$ cat src/rtl/mandel_fb_writer.sv
// Framebuffer write arbiter: queues Mandelbrot plot requests in a small FIFO and
// drains them to a ready/valid memory write port with registered outputs.
// Optional clear engine enabled with macro FB_CLEAR_EN; without it the block is
// a plain plot FIFO and clear_start is ignored.
module mandel_fb_writer #(
    parameter int unsigned WIDTH        = 320,
    parameter int unsigned HEIGHT       = 240,
    parameter int unsigned DEPTH        = 8,
    parameter logic [2:0]  CLEAR_COLOUR = 3'b000
) (
    input  logic        clk,
    input  logic        rst,
    input  logic [8:0]  vga_x,
    input  logic [7:0]  vga_y,
    input  logic [2:0]  vga_colour,
    input  logic        vga_plot,
    input  logic        clear_start,
    output logic [16:0] mem_addr,
    output logic [2:0]  mem_data,
    output logic        mem_we,
    input  logic        mem_ready,
    output logic        idle,
    output logic        overflow,
    output logic        oob
);

    localparam int unsigned AW = (DEPTH > 1) ? $clog2(DEPTH) : 1;

    logic [19:0]   fifo_mem [DEPTH];
    logic [AW-1:0] rd_ptr;
    logic [AW-1:0] wr_ptr;
    logic [AW:0]   count;

    logic          in_range;
    logic [16:0]   plot_addr;
    logic          full;
    logic          pop;
    logic          push;
    logic          drain_mode;
    logic [AW-1:0] head_idx;
    logic          head_valid;
    logic [19:0]   head;

`ifdef FB_CLEAR_EN
    typedef enum logic {DRAIN, CLEAR} state_t;
    localparam logic [16:0] LAST_ADDR = 17'(WIDTH * HEIGHT - 1);
    state_t      state;
    logic [16:0] clr_cnt;
    assign drain_mode = (state == DRAIN);
`else
    logic unused_clear;
    assign unused_clear = ^{clear_start, CLEAR_COLOUR};
    assign drain_mode   = 1'b1;
`endif

    assign in_range  = (32'(vga_x) < WIDTH) && (32'(vga_y) < HEIGHT);
    assign plot_addr = 17'(32'(vga_y) * WIDTH + 32'(vga_x));
    assign full      = (count == (AW+1)'(DEPTH));
    // Only the FIFO head may be popped, and only while it owns the memory port.
    assign pop       = drain_mode && mem_we && mem_ready;
    assign push      = vga_plot && in_range && (!full || pop);

    // Head to present after this edge: skip past the entry being popped.
    assign head_idx   = pop ? rd_ptr + AW'(1) : rd_ptr;
    assign head_valid = pop ? (count > (AW+1)'(1)) : (count != '0);
    assign head       = fifo_mem[head_idx];

    assign idle = drain_mode && (count == '0) && !mem_we;

    // FIFO storage, pointers and sticky drop flags.
    always_ff @(posedge clk) begin
        if (rst) begin
            rd_ptr   <= '0;
            wr_ptr   <= '0;
            count    <= '0;
            overflow <= 1'b0;
            oob      <= 1'b0;
        end else begin
            if (push) begin
                fifo_mem[wr_ptr] <= {plot_addr, vga_colour};
                wr_ptr           <= wr_ptr + AW'(1);
            end
            if (pop) begin
                rd_ptr <= rd_ptr + AW'(1);
            end
            if (push && !pop) begin
                count <= count + (AW+1)'(1);
            end else if (pop && !push) begin
                count <= count - (AW+1)'(1);
            end
            if (vga_plot && !in_range) begin
                oob <= 1'b1;
            end
            if (vga_plot && in_range && full && !pop) begin
                overflow <= 1'b1;
            end
        end
    end

    // Port owner FSM with registered memory-port outputs.
    always_ff @(posedge clk) begin
        if (rst) begin
`ifdef FB_CLEAR_EN
            state   <= DRAIN;
            clr_cnt <= '0;
`endif
            mem_we   <= 1'b0;
            mem_addr <= '0;
            mem_data <= '0;
        end else begin
`ifdef FB_CLEAR_EN
            case (state)
                DRAIN: begin
                    if (clear_start && idle) begin
                        state    <= CLEAR;
                        clr_cnt  <= '0;
                        mem_we   <= 1'b1;
                        mem_addr <= '0;
                        mem_data <= CLEAR_COLOUR;
                    end else begin
                        mem_we <= head_valid;
                        if (head_valid) begin
                            {mem_addr, mem_data} <= head;
                        end
                    end
                end
                CLEAR: begin
                    if (mem_ready) begin
                        if (clr_cnt == LAST_ADDR) begin
                            // Hand the port back; queued plots follow immediately.
                            state   <= DRAIN;
                            clr_cnt <= '0;
                            mem_we  <= head_valid;
                            if (head_valid) begin
                                {mem_addr, mem_data} <= head;
                            end
                        end else begin
                            clr_cnt  <= clr_cnt + 17'd1;
                            mem_addr <= clr_cnt + 17'd1;
                        end
                    end
                end
                default: state <= DRAIN;
            endcase
`else
            mem_we <= head_valid;
            if (head_valid) begin
                {mem_addr, mem_data} <= head;
            end
`endif
        end
    end

endmodule

$ cat config.mk
export PLATFORM = ihp-sg13g2
export DESIGN_NAME = mandel_fb_writer
export DESIGN_NICKNAME = d
export VERILOG_FILES = /design/src/rtl/mandel_fb_writer.sv
export SDC_FILE = /design/constraint.sdc
export NUM_CORES = 1
export LEC_CHECK = 0
export BUFFER_PORTS_ARGS = -buffer_cell sg13g2_buf_2
export CAP_MARGIN = 20
export CELL_PAD_IN_SITES_DETAIL_PLACEMENT = 0
export CELL_PAD_IN_SITES_GLOBAL_PLACEMENT = 2
export CORE_ASPECT_RATIO = 0.5
export CORE_MARGIN = 20
export CORE_UTILIZATION = 35
export CTS_BUF_LIST = sg13g2_buf_8
export CTS_CLUSTER_DIAMETER = 150
export DETAILED_ROUTE_END_ITERATION = 16
export HOLD_SLACK_MARGIN = 0.12
export PLACE_DENSITY = 0.65
export SETUP_SLACK_MARGIN = 0.2
export SYNTH_ARGS = -nofsm -noshare
export SYNTH_HDL_FRONTEND = slang
export SYNTH_SLANG_ARGS = --single-unit
$ cat constraint.sdc
create_clock -name clk -period 1.85 [get_ports clk]
set_clock_uncertainty 0.1 [all_clocks]
set_input_delay 0.37 -clock clk [delete_from_list [all_inputs] [get_ports clk]]
set_output_delay 0.37 -clock clk [all_outputs]
set_load 0.01 [all_outputs]
== Word-level counts from Yosys, hierarchy flattened ==
Memory sizes are Yosys's and may differ from the RTL's. A register that Yosys moved wholly into a read port is not among the register bits.
Index checks and enable logic that the tools add are counted.
Storage, ports and cells
  word-level logic and storage cells: 43
  output and inout bits: 24
  bits of input ports: 25
  bits in read-only memories: 0
  latch bits: 0
  memory bits (writable): 160
  memories kept: 1
  register bits: 13
Memory list
  fifo_mem: words 8, width 20, rd ports 1, clocked after memory_dff 1, wr ports 1, RTL line 29  | logic [19:0] fifo_mem [DEPTH];
Operators by class
  magnitude comparators: 3
  reduce and logical (&&, ||, !) cells: 19
  multiplexer cells: 7
  shift-type cells: 0
  bitwise operators: 0
  equality and inequality tests: 1
  div/mod/pow operators: 0
  multiply operators: 1
  add/subtract/negate cells: 5
Operators by type and width (count)
  $add A17 B9 Y17: 1
  $mul A8 B3 Y11 const B: 1
  $logic_and A1 B1 Y1: 10
  $lt A9 B9 Y1 const B: 1
  $lt A8 B8 Y1 const B: 1
  $mux W4: 2
  $add A3 B1 Y3 const B: 2
  $logic_not A1 Y1: 5
  $add A4 B1 Y4 const B: 1
  $eq A4 B4 Y1 const B: 1
  $gt A4 B1 Y1 const B: 1
  $logic_not A4 Y1: 1
  $mux W1: 4
  $reduce_bool A4 Y1: 1
  $sub A4 B1 Y4 const B: 1
  $mux W3: 1
  $reduce_bool A2 Y1: 1
  $logic_or A1 B1 Y1: 1

== Depth between registers and ports, before layout ==
Gate-level depths: netlist of the first run.
  word-level depth: 8
  gate-level depth with buffers: 10

== Worst setup path before layout of the first run ==
No wires, ideal clock.
  path kind: input port to flip-flop
  start point: input port vga_y[4]
  end point: memory fifo_mem[0][18]
  stages on the path: 8
  data arrival time: 1.635 ns
  setup slack: -0.003 ns
  data required time: 1.632 ns
  path buffers: 1
  cells stage by stage: buf_8 or3_2 a21o_1 o21ai_1 nand4_1 or4_1 xor2_1 mux2_1
On the way
  longest elaborated chain between the ends: 7
  elaborated cells between the ends (all ways): 9
  classes of those cells: add/sub: 1; mul: 1; order compare: 1; mux: 3; reduce/logical: 3
Ends and longest elaborated chain
  from (decl): RTL line 14  | input logic [7:0] vga_y,
  parallel branches: the longest is 7 deep, another holds $add A17 B9 Y17
  to (decl): RTL line 29
Several ways; the timed one is not identified.

== Worst setup path after layout of the first run ==
Same ends and word-level chain as after synthesis.

==> results of run 1 <==
==> worst register-to-register path, stage by stage, from the launching register on <==
cell	delay [ns]
sg13g2_dfrbpq_1	0.20
sg13g2_nand4_1	0.14
sg13g2_xor2_1	0.17
sg13g2_buf_2	0.18
sg13g2_buf_8	0.14
sg13g2_mux4_1	0.25
sg13g2_mux2_1	0.12
sg13g2_a22oi_1	0.07
sg13g2_inv_1	0.04
==> what timing repair did <==
item                                    in CTS  in global routing
endpoints found under the hold margin        1                  0
pin swaps                                    3                  9
resized for setup                            2                  8
setup buffers                                2                  9
endpoints found under the setup margin      50                103
hold buffers                                 1                  0
==> power breakdown <==
| part | total [W] | internal (W) | switching (W) |
|---|---|---|---|
| logic | 0.00162 | 0.000967 | 0.000651 |
| registers | 0.00680 | 0.00657 | 0.000234 |
| clock network | 0.00311 | 0.00194 | 0.00116 |
==> state kept, by name (all words and copies together) (netlist names) <==
register  count
count         4
fifo_mem    160
mem_addr     17
mem_data      3
mem_we        1
oob           1
overflow      1
rd_ptr        3
wr_ptr        3
==> through the flow <==
step | cell area [um^2] | TNS [ns] | power [W] | setup WS, ns
global placement | 19700 | -18.12 | 0.00845 | -0.236
detailed placement | 19700 | -15.67 | 0.00848 | -0.195
global route | 21100 | 0 | 0.0120 | 0.191
CTS | 20900 | 0 | 0.0116 | 0.212
floorplan | 18500 | 0 | 0.00793 | 0.0687
finish | 21100 | 0 | 0.0115 | 0.266
==> cell usage after synthesis (all sizes together), types with 5 or more instances <==
cell type  instances  area (um^2)
dfrbpq           193         9450
nor2              21          152
xor2              12          174
xnor2             15          218
nand3             19          172
inv               30          165
mux2             181         3280
a22oi             27          293
o21ai             17          154
a21oi             11          105
nor2b              7         67.1
buf               63          755
a21o               6         76.2
nand4              5         54.4
nor3               8         79.8
mux4              40         1520
nand2             12         87.1
==> per-layer routing <==
layer   wire length (um)  vias up  GRT usage
Metal3             14400       29      0.104
Metal5                 0        -          0
Metal2             15300     2532      0.128
Metal1                 -     3200          -
Metal4               118        0          0
==> path summary, 6_finish.rpt <==
check | from | depth (start not counted) | to | slack [ns]
setup / recovery | vga_y[4] | 10 | fifo_mem[0][18] | 0.27
hold / removal | vga_plot | 3 | oob | 0.16
setup reg to reg | rd_ptr[0] | 8 | mem_addr[2] | 0.32
hold reg to reg | oob | 2 | oob | 0.18
==> cells by family (layout without fill, tap and decap cells) <==
family / Yosys count / in the layout / share of synthesized area
AOI/OAI and AO/OA: 63 / 63 / 0.0386
xor gates and xnor gates: 27 / 27 / 0.0230
buffers and inverters: 93 / 262 / 0.0539
DFF: 193 / 193 / 0.554
muxes: 221 / 221 / 0.282
other: 1 / 193 / 0.000425
and+or+nand+nor: 90 / 90 / 0.0480
==> area by class of cell <==
type	instances	area share
sequential	193	0.449
multi-input combinational	401	0.319
timing repair buffer	182	0.103
tie	193	0.0664
clock buffer	49	0.0548
inverter	30	0.00783
clock inverter	1	0.000258
==> impl_results.md, run 1 <==
* Mapped cell area at 17100 um^2
* End-of-flow core utilization at 0.447
* Sequential cell area at 9460 um^2
* Most common cell after layout, fill and taps aside: sg13g2_tiehi
* Vias in the first global route at 6402
* Sort of element at the end of the critical path: flop
* Global route overflow at 0
* Synth Flop Type: sg13g2_dfrbpq_1
* Average vias per placed instance at 5.49
* Highest achievable clock rate at 631 MHz
* Largest net degree at the start of global routing at 17
* Port Buffers at 47
* Data required time at the worst endpoint at 1.94 ns
* Number of warnings printed during yosys synthesis at 1
* Minimum hold slack at 0.157 ns
* Master of the slowest instance on the critical path: sg13g2_or4_1
* Hpwl dp at 22.1 mm
* Max-slew violation count at 0
* Pins over their fanout limit at 1
* Critical path, cell by cell: buf_2 > buf_2 > and2_1 > a221oi_1 > a22oi_1 > xnor2_1 > or4_1 > xor2_1 > buf_8 > mux2_1
* Total GRT Usage at 0.0575
* Most frequent cells in the layout: 193 x sg13g2_tiehi, 192 x sg13g2_dfrbpq_1, 181 x sg13g2_mux2_1, 77 x sg13g2_buf_8, 72 x sg13g2_buf_2
* Clock buffer count from CTS at 49
* Num rows at 40
* Area taken by multi-input logic gates at 6720 um^2
* Final Hold Violating Endpoints at 0
* Average cell area after synthesis at 24.8 um^2
* Clock-pin slew of the registers on the worst-case setup and hold paths at 0.03 ns
* Part of the Yosys area used for sequential elements at 0.554
* Combined buffer and inverter count along the critical path at 3
* Non-filler instance count after layout at 1049
* Growth of design area from synthesis to finish at 23.6%
* Setup violators final at 0
* Deepest clock path buffer count at 3
* Family with the most delay on the worst path: buffers and inverters
* DRC errors left at 0
* Die Area at 69100 um^2
* Vertical die dimension at 196 um
* Static leakage power at 1760 nW
* Routed wire length at 29.8 mm
* Distinct cell type count after synthesis at 35
* Kind of start point of the critical path: input port
* Kind of critical path: in2reg
* Power density cells at 547 nW/um^2
* Pre-antenna DRT Iters at 4
* Drt first-iter violations at 193
* Failing checks: fanout limit
* Core Area at 47200 um^2
* Total number of vias at 5761
* Num Clock Sinks at 193
* Number of register bits inferred by synthesis at 193
* Run status: complete, but fails checks
* Critical path fanouts, max at 8
* Count of placed standard cells including taps at 987
* Share of post-route cells with drive strength above 1 at 0.175
* Time the worst path needs with I/O delays and setup at 1.58 ns
* Share of the cycle needed by the critical path after routing at 0.856
* Number of diodes added for antenna fixing at 0
* Chip width at 352 um
* Unrepaired setup endpoints after global routing: yes
* CTS H-tree lvls at 5
* CP most frequent cell: sg13g2_buf_2
* Worst slew margin at 0.861
* Post-detailed-route wirelength per cell at 28.4 um
* Max incr delay on CP at 0.25 ns
* Critical Path AT at 1.67 ns
* Initial antenna violation count at 0
* Well Taps at 0
* Initial core utilization at 0.362
* First-pass GRT wire length at 45.8 mm
* Final RePlAce weighted congestion at 0.479
* CTS tree: built
* Antenna Nets Post-Route at 0
* Clock root buffer master: sg13g2_buf_8
* Number of fill cells at 2739
* Worst vdd ir at 11.9 mV
* Gate count after technology mapping at 688
* Slew at the pin closest to its max-slew limit at 0.349 ns
* Final layout net count at 1075
* Boundary pin count at 49
* Clock latency reported for the late side of the worst-skew pair at 0.31 ns
* Max Cap Viol at 0
* Min-delay worst type: in2reg
No activity file was read; power rests on OpenSTA's default activity.
==> run 2: changes to the inputs <==
Settings changed: BUFFER_PORTS_ARGS -buffer_cell sg13g2_buf_2 to default, DONT_BUFFER_PORTS from default to 1, PLACE_DENSITY 0.65 to 0.64.
==> run 2 against run 1 <==
  * The flow still finishes with violations (fanout limit)
  * Highest routed layer unchanged
  * Sequential share of layout area up 1.9 points
  * Wire length down 1.0%
  * Register-to-register slack about the same
  * Critical path type unchanged
  * Global-route usage down 0.086 points
==> impl_results.md, run 2 (same netlist as run 1, synthesis figures left out) <==
* Average vias per placed instance at 5.73
* Most frequent cells in the layout: 193 x sg13g2_tiehi, 190 x sg13g2_dfrbpq_1, 181 x sg13g2_mux2_1, 69 x sg13g2_buf_8, 40 x sg13g2_mux4_1
* Post-detailed-route wirelength per cell at 30.9 um
* Clock-pin slew of the registers on the worst-case setup and hold paths at 0.03 ns
* Vertical die dimension at 196 um
* Kind of critical path: in2reg
* Worst slack at placement at -0.0915 ns
* Minimum hold slack at 0.192 ns
* Chip width at 352 um
* Num rows at 40
* Slew at the pin closest to its max-slew limit at 0.462 ns
* Time the worst path needs with I/O delays and setup at 1.54 ns
* Deepest clock path buffer count at 3
* Share of the cycle needed by the critical path after routing at 0.835
* Vias in the first global route at 6124
* Total GRT Usage at 0.0567
* Final RePlAce weighted congestion at 0.484
* Sort of element at the end of the critical path: flop
* Max-slew violation count at 0
* CTS tree: built
* Data required time at the worst endpoint at 1.94 ns
* DRC errors left at 0
* Critical path fanouts, max at 14
* Clock latency reported for the late side of the worst-skew pair at 0.31 ns
* Share of post-route cells with drive strength above 1 at 0.139
* Highest achievable clock rate at 647 MHz
* Hpwl dp at 21.4 mm
* Pre-antenna DRT Iters at 4
* Unrepaired setup endpoints after global routing: yes
* Worst vdd ir at 3.67 mV
* First-pass GRT wire length at 44.7 mm
* Antenna Nets Post-Route at 0
* Setup violators final at 0
* Clock buffer count from CTS at 49
* Port Buffers at 0
* Pins over their fanout limit at 1
* Critical Path AT at 1.63 ns
* Boundary pin count at 49
* Die Area at 69100 um^2
* Critical path, cell by cell: or3_2 > nand3_1 > nand3_1 > xnor2_1 > buf_1 > nor3_2 > xnor2_1 > mux2_1
* Drt first-iter violations at 197
* Num Clock Sinks at 193
* Count of placed standard cells including taps at 891
* Max Cap Viol at 0
* Post-route worst setup slack at 0.305 ns
* Static leakage power at 1810 nW
* Power density cells at 561 nW/um^2
* Well Taps at 0
* Largest registers: fifo_mem (160), mem_addr (17), count (4)
* Final layout net count at 981
* Largest net degree at the start of global routing at 21
* Min-delay worst type: in2reg
* Master of the slowest instance on the critical path: sg13g2_xnor2_1
* Most common cell after layout, fill and taps aside: sg13g2_tiehi
* Number of diodes added for antenna fixing at 0
* Total number of vias at 5468
* Initial core utilization at 0.362
* Largest register by flop count: fifo_mem
* Growth of design area from synthesis to finish at 18.5%
* Routed wire length at 29.5 mm
* Final Hold Violating Endpoints at 0
* Kind of start point of the critical path: input port
* Final TNS setup at 0 ns
* Clock root buffer master: sg13g2_buf_8
* Failing checks: fanout limit
* Max FFs per register at 160
* Global route overflow at 0
* Worst slew margin at 0.816
* Core Area at 47200 um^2
* Max incr delay on CP at 0.30 ns
* CTS H-tree lvls at 5
* Run status: complete, but fails checks
* End-of-flow core utilization at 0.429
* Initial antenna violation count at 0
* Non-filler instance count after layout at 955
[run 2: cell count changes in the layout (fill, tap and decap cells not counted), sizes merged]
| cell | before | now |
|---|---|---|
| buf | 230 | 126 |
| dlygate4sd3 | 1 | 11 |
[run 2: area by class of cell]
type                    count  area [um^2]
fillers                  2730        27000
flip-flops and latches    193         9460
multi-input cells         401         6730
tie cells                 193         1400
repair buffers             88         1300
clock buffers              49         1160
inverters                  30          165
clock inverters             1         5.44
[run 2: metal layers]
layer   vias to the layer above  wire length, um  GRT usage
Metal5                        -                0          0
Metal4                        0               92          0
Metal3                       14            14300      0.103
Metal2                     2438            15100      0.125
Metal1                     3016                -          -
[run 2: worst max-delay path, delay by kind of cell]
family,cells,cell delay (ns)
buffers and inverters,1,0.12
AND/OR/NAND/NOR,4,0.49
XOR/XNOR,2,0.46
multiplexers,1,0.18
[run 2: final timing paths]
path / from / endpoint / slack [ns] / cells after the start
setup / recovery: vga_y[4] / fifo_mem[6][17] / 0.31 / 8
hold / removal: rst / mem_we / 0.19 / 2
setup reg to reg: mem_we / fifo_mem[6][12] / 0.31 / 9
hold reg to reg: fifo_mem[5][6] / fifo_mem[5][6] / 0.22 / 1
[run 2: report_power, final]
group | internal, W | switching (W) | total (W)
sequential | 0.00657 | 0.000275 | 0.00685
combinational | 0.000853 | 0.000565 | 0.00142
clock | 0.00194 | 0.00115 | 0.00309
total | 0.00936 | 0.00198 | 0.0114
[run 2: stage by stage]
stage / total power (W) / instance area (um^2)
2_1_floorplan: 0.00793 / 18500
3_3_place_gp: 0.00829 / 18800
3_5_place_dp: 0.00831 / 18800
4_1_cts: 0.0115 / 20100
5_1_grt: 0.0118 / 20200
6_report: 0.0114 / 20200
[run 2: timing repair]
item,in CTS,in global routing
pin swaps,0,2
endpoints found under the setup margin,55,95
resized for setup,3,13
setup buffers,0,1
hold buffers,11,0
gates cloned,0,0
endpoints found under the hold margin,84,0
==> run 3: changes to the inputs <==
Clock period 1.85 ns to 1.4 ns, I/O delays scaled along.
==> run 3 against run 2 <==
  * Non-clock buffer count increased by 71
  * Highest routed layer unchanged
  * Utilization grew 3.4 points
  * Register-to-register slack worse by 0.38 ns
  * Sequential share of layout area shrank 3.4 points
  * Setup slack lost 0.38 ns
  * The flow finishes with violations (hold timing, fanout limit, setup timing)
  * Combinational power grew 56%
  * Clock power grew 33%
  * Largest power group unchanged
  * Design area is 7.9% higher
  * Count of clock-buffer cells in the layout did not move
  * First-iteration DRC count fell by 18%
==> impl_results.md, run 3 (same netlist as run 1, synthesis figures left out) <==
* Largest registers: fifo_mem (160), mem_addr (17), count (4)
* Growth of design area from synthesis to finish at 27.9%
* Pins over their fanout limit at 1
* First-pass GRT wire length at 45.9 mm
* Boundary pin count at 49
* Clock latency reported for the late side of the worst-skew pair at 0.31 ns
* Time the worst path needs with I/O delays and setup at 1.47 ns
* CTS tree: built
* Data required time at the worst endpoint at 1.48 ns
* Clock-pin slew of the registers on the worst-case setup and hold paths at 0.03 ns
* Well Taps at 0
* Worst slack at placement at -0.388 ns
* Global route overflow at 0
* Highest achievable clock rate at 679 MHz
* Most common cell after layout, fill and taps aside: sg13g2_tiehi
* Part of the power in registers at 0.588
* Max Cap Viol at 0
* Critical Path AT at 1.56 ns
* Largest net degree at the start of global routing at 21
* Num Clock Sinks at 193
* Final layout net count at 1052
* Largest register by flop count: fifo_mem
* Final TNS setup at -3.60 ns
* Final RePlAce weighted congestion at 0.475
* Clock root buffer master: sg13g2_buf_8
* Share of the cycle needed by the critical path after routing at 1.05
* Max FFs per register at 160
* Static leakage power at 1750 nW
* Initial antenna violation count at 0
* Sw frac at 0.176
* Hpwl dp at 21.7 mm
* Number of diodes added for antenna fixing at 0
* Sort of element at the end of the critical path: flop
* Critical path fanouts, max at 7
* Initial core utilization at 0.362
* Post-detailed-route wirelength per cell at 29.3 um
* Worst slew margin at 0.860
* Vertical die dimension at 196 um
* Kind of start point of the critical path: flop
* Gate power share at 0.144
* P_sw at 0.00271 W
* Total number of vias at 5745
* Drt first-iter violations at 161
* Vias in the first global route at 6419
* Clock buffer count from CTS at 49
* Most frequent cells in the layout: 193 x sg13g2_tiehi, 190 x sg13g2_dfrbpq_1, 180 x sg13g2_mux2_1, 91 x sg13g2_buf_8, 59 x sg13g2_buf_1
* Number of hold-repair buffers added at the cts stage at 10
* Routed wire length at 30.1 mm
* CTS H-tree lvls at 5
* Min-delay worst type: in2reg
* Slew at the pin closest to its max-slew limit at 0.350 ns
* Core Area at 47200 um^2
* Clock power share at 0.268
* Total GRT Usage at 0.0576
* Startpoint of the lowest-slack register-to-register path: mem_we
* Post-route worst setup slack at -0.0725 ns
* Antenna Nets Post-Route at 0
* Run status: complete, but fails checks
* Chip width at 352 um
* Unrepaired setup endpoints after global routing: yes
* Num rows at 40
* Worst vdd ir at 8.11 mV
* Setup violators final at 148
* Average vias per placed instance at 5.60
* Final Hold Violating Endpoints at 11
* Port Buffers at 0
* Max-slew violation count at 0
* Startpoint of the worst setup timing path: mem_we
* Pre-antenna DRT Iters at 4
* Die Area at 69100 um^2
* Share of post-route cells with drive strength above 1 at 0.166
* Failing checks: hold timing, fanout limit, setup timing
* Deepest clock path buffer count at 3
* Cell internal pwr at 0.0126 W
* Minimum hold slack at -0.0740 ns
* Hold path start: rst
* DRC errors left at 0
* Kind of critical path: reg2reg
* Power density cells at 704 nW/um^2
-- run 3: cell count changes in the layout (fill, tap and decap cells not counted), sizes merged --
| cell | delta |
|---|---|
| buf | +72 |
| dlygate4sd3 | -1 |
-- run 3: worst paths after layout --
check	endpoint	slack, ns	cells after the start
max	fifo_mem[5][2]	-0.07	11
max reg2reg	fifo_mem[5][2]	-0.07	11
min reg2reg	fifo_mem[1][5]	0.21	1
min	count[1]	-0.07	1
-- run 3: routing by layer --
metal	GRT usage	routed length [um]	vias up
Metal2	0.126	15600	2548
Metal3	0.106	14400	24
Metal5	0	0	-
Metal4	0	117	0
Metal1	-	-	3173
-- run 3: metrics by stage --
stage                     power [W]  hold slack [ns]  area, um^2  utilization  cells
after global routing         0.0160           -0.106       21800        0.463   1026
after global placement       0.0112            0.208       19500        0.413    936
after CTS                    0.0155          -0.0984       21500        0.455   1021
after detailed placement     0.0112            0.210       19500        0.413    936
after floorplan              0.0105            0.187       18900            -    880
final                        0.0154          -0.0740       21800        0.463   1026
-- run 3: critical path, cell delays in order, from the launching register on --
cell             delay, ns
sg13g2_dfrbpq_2       0.20
sg13g2_buf_2          0.08
sg13g2_nand2_2        0.05
sg13g2_and3_1         0.09
sg13g2_nor3_2         0.14
sg13g2_nand2_2        0.09
sg13g2_buf_1          0.09
sg13g2_nor3_2         0.09
sg13g2_buf_8          0.12
sg13g2_buf_8          0.08
sg13g2_buf_16         0.07
sg13g2_mux2_1         0.15
-- run 3: final cells by class --
| class | instances | area, um^2 |
|---|---|---|
| Fill cell | 2636 | 25400 |
| Sequential cell | 193 | 9460 |
| Multi-Input combinational cell | 401 | 6780 |
| Timing Repair Buffer | 159 | 2850 |
| Tie cell | 193 | 1400 |
| Clock buffer | 49 | 1160 |
| Inverter | 30 | 165 |
| Clock inverter | 1 | 5.44 |
-- run 3: power by group through the flow --
| stage | sequential [W] | combinational, W | clock (W) |
|---|---|---|---|
| final | 0.00903 | 0.00221 | 0.00411 |
| after detailed placement | 0.00913 | 0.00210 | 0 |
| after floorplan | 0.00898 | 0.00153 | 0 |
| after CTS | 0.00906 | 0.00221 | 0.00418 |
| after global placement | 0.00912 | 0.00208 | 0 |
| after global routing | 0.00912 | 0.00242 | 0.00441 |
-- run 3: what timing repair did --
item	CTS	global route
gates resized for setup	47	28
setup buffers	25	5
endpoints found under the hold margin	85	12
pin swaps	12	13
endpoints found under the setup margin	182	188
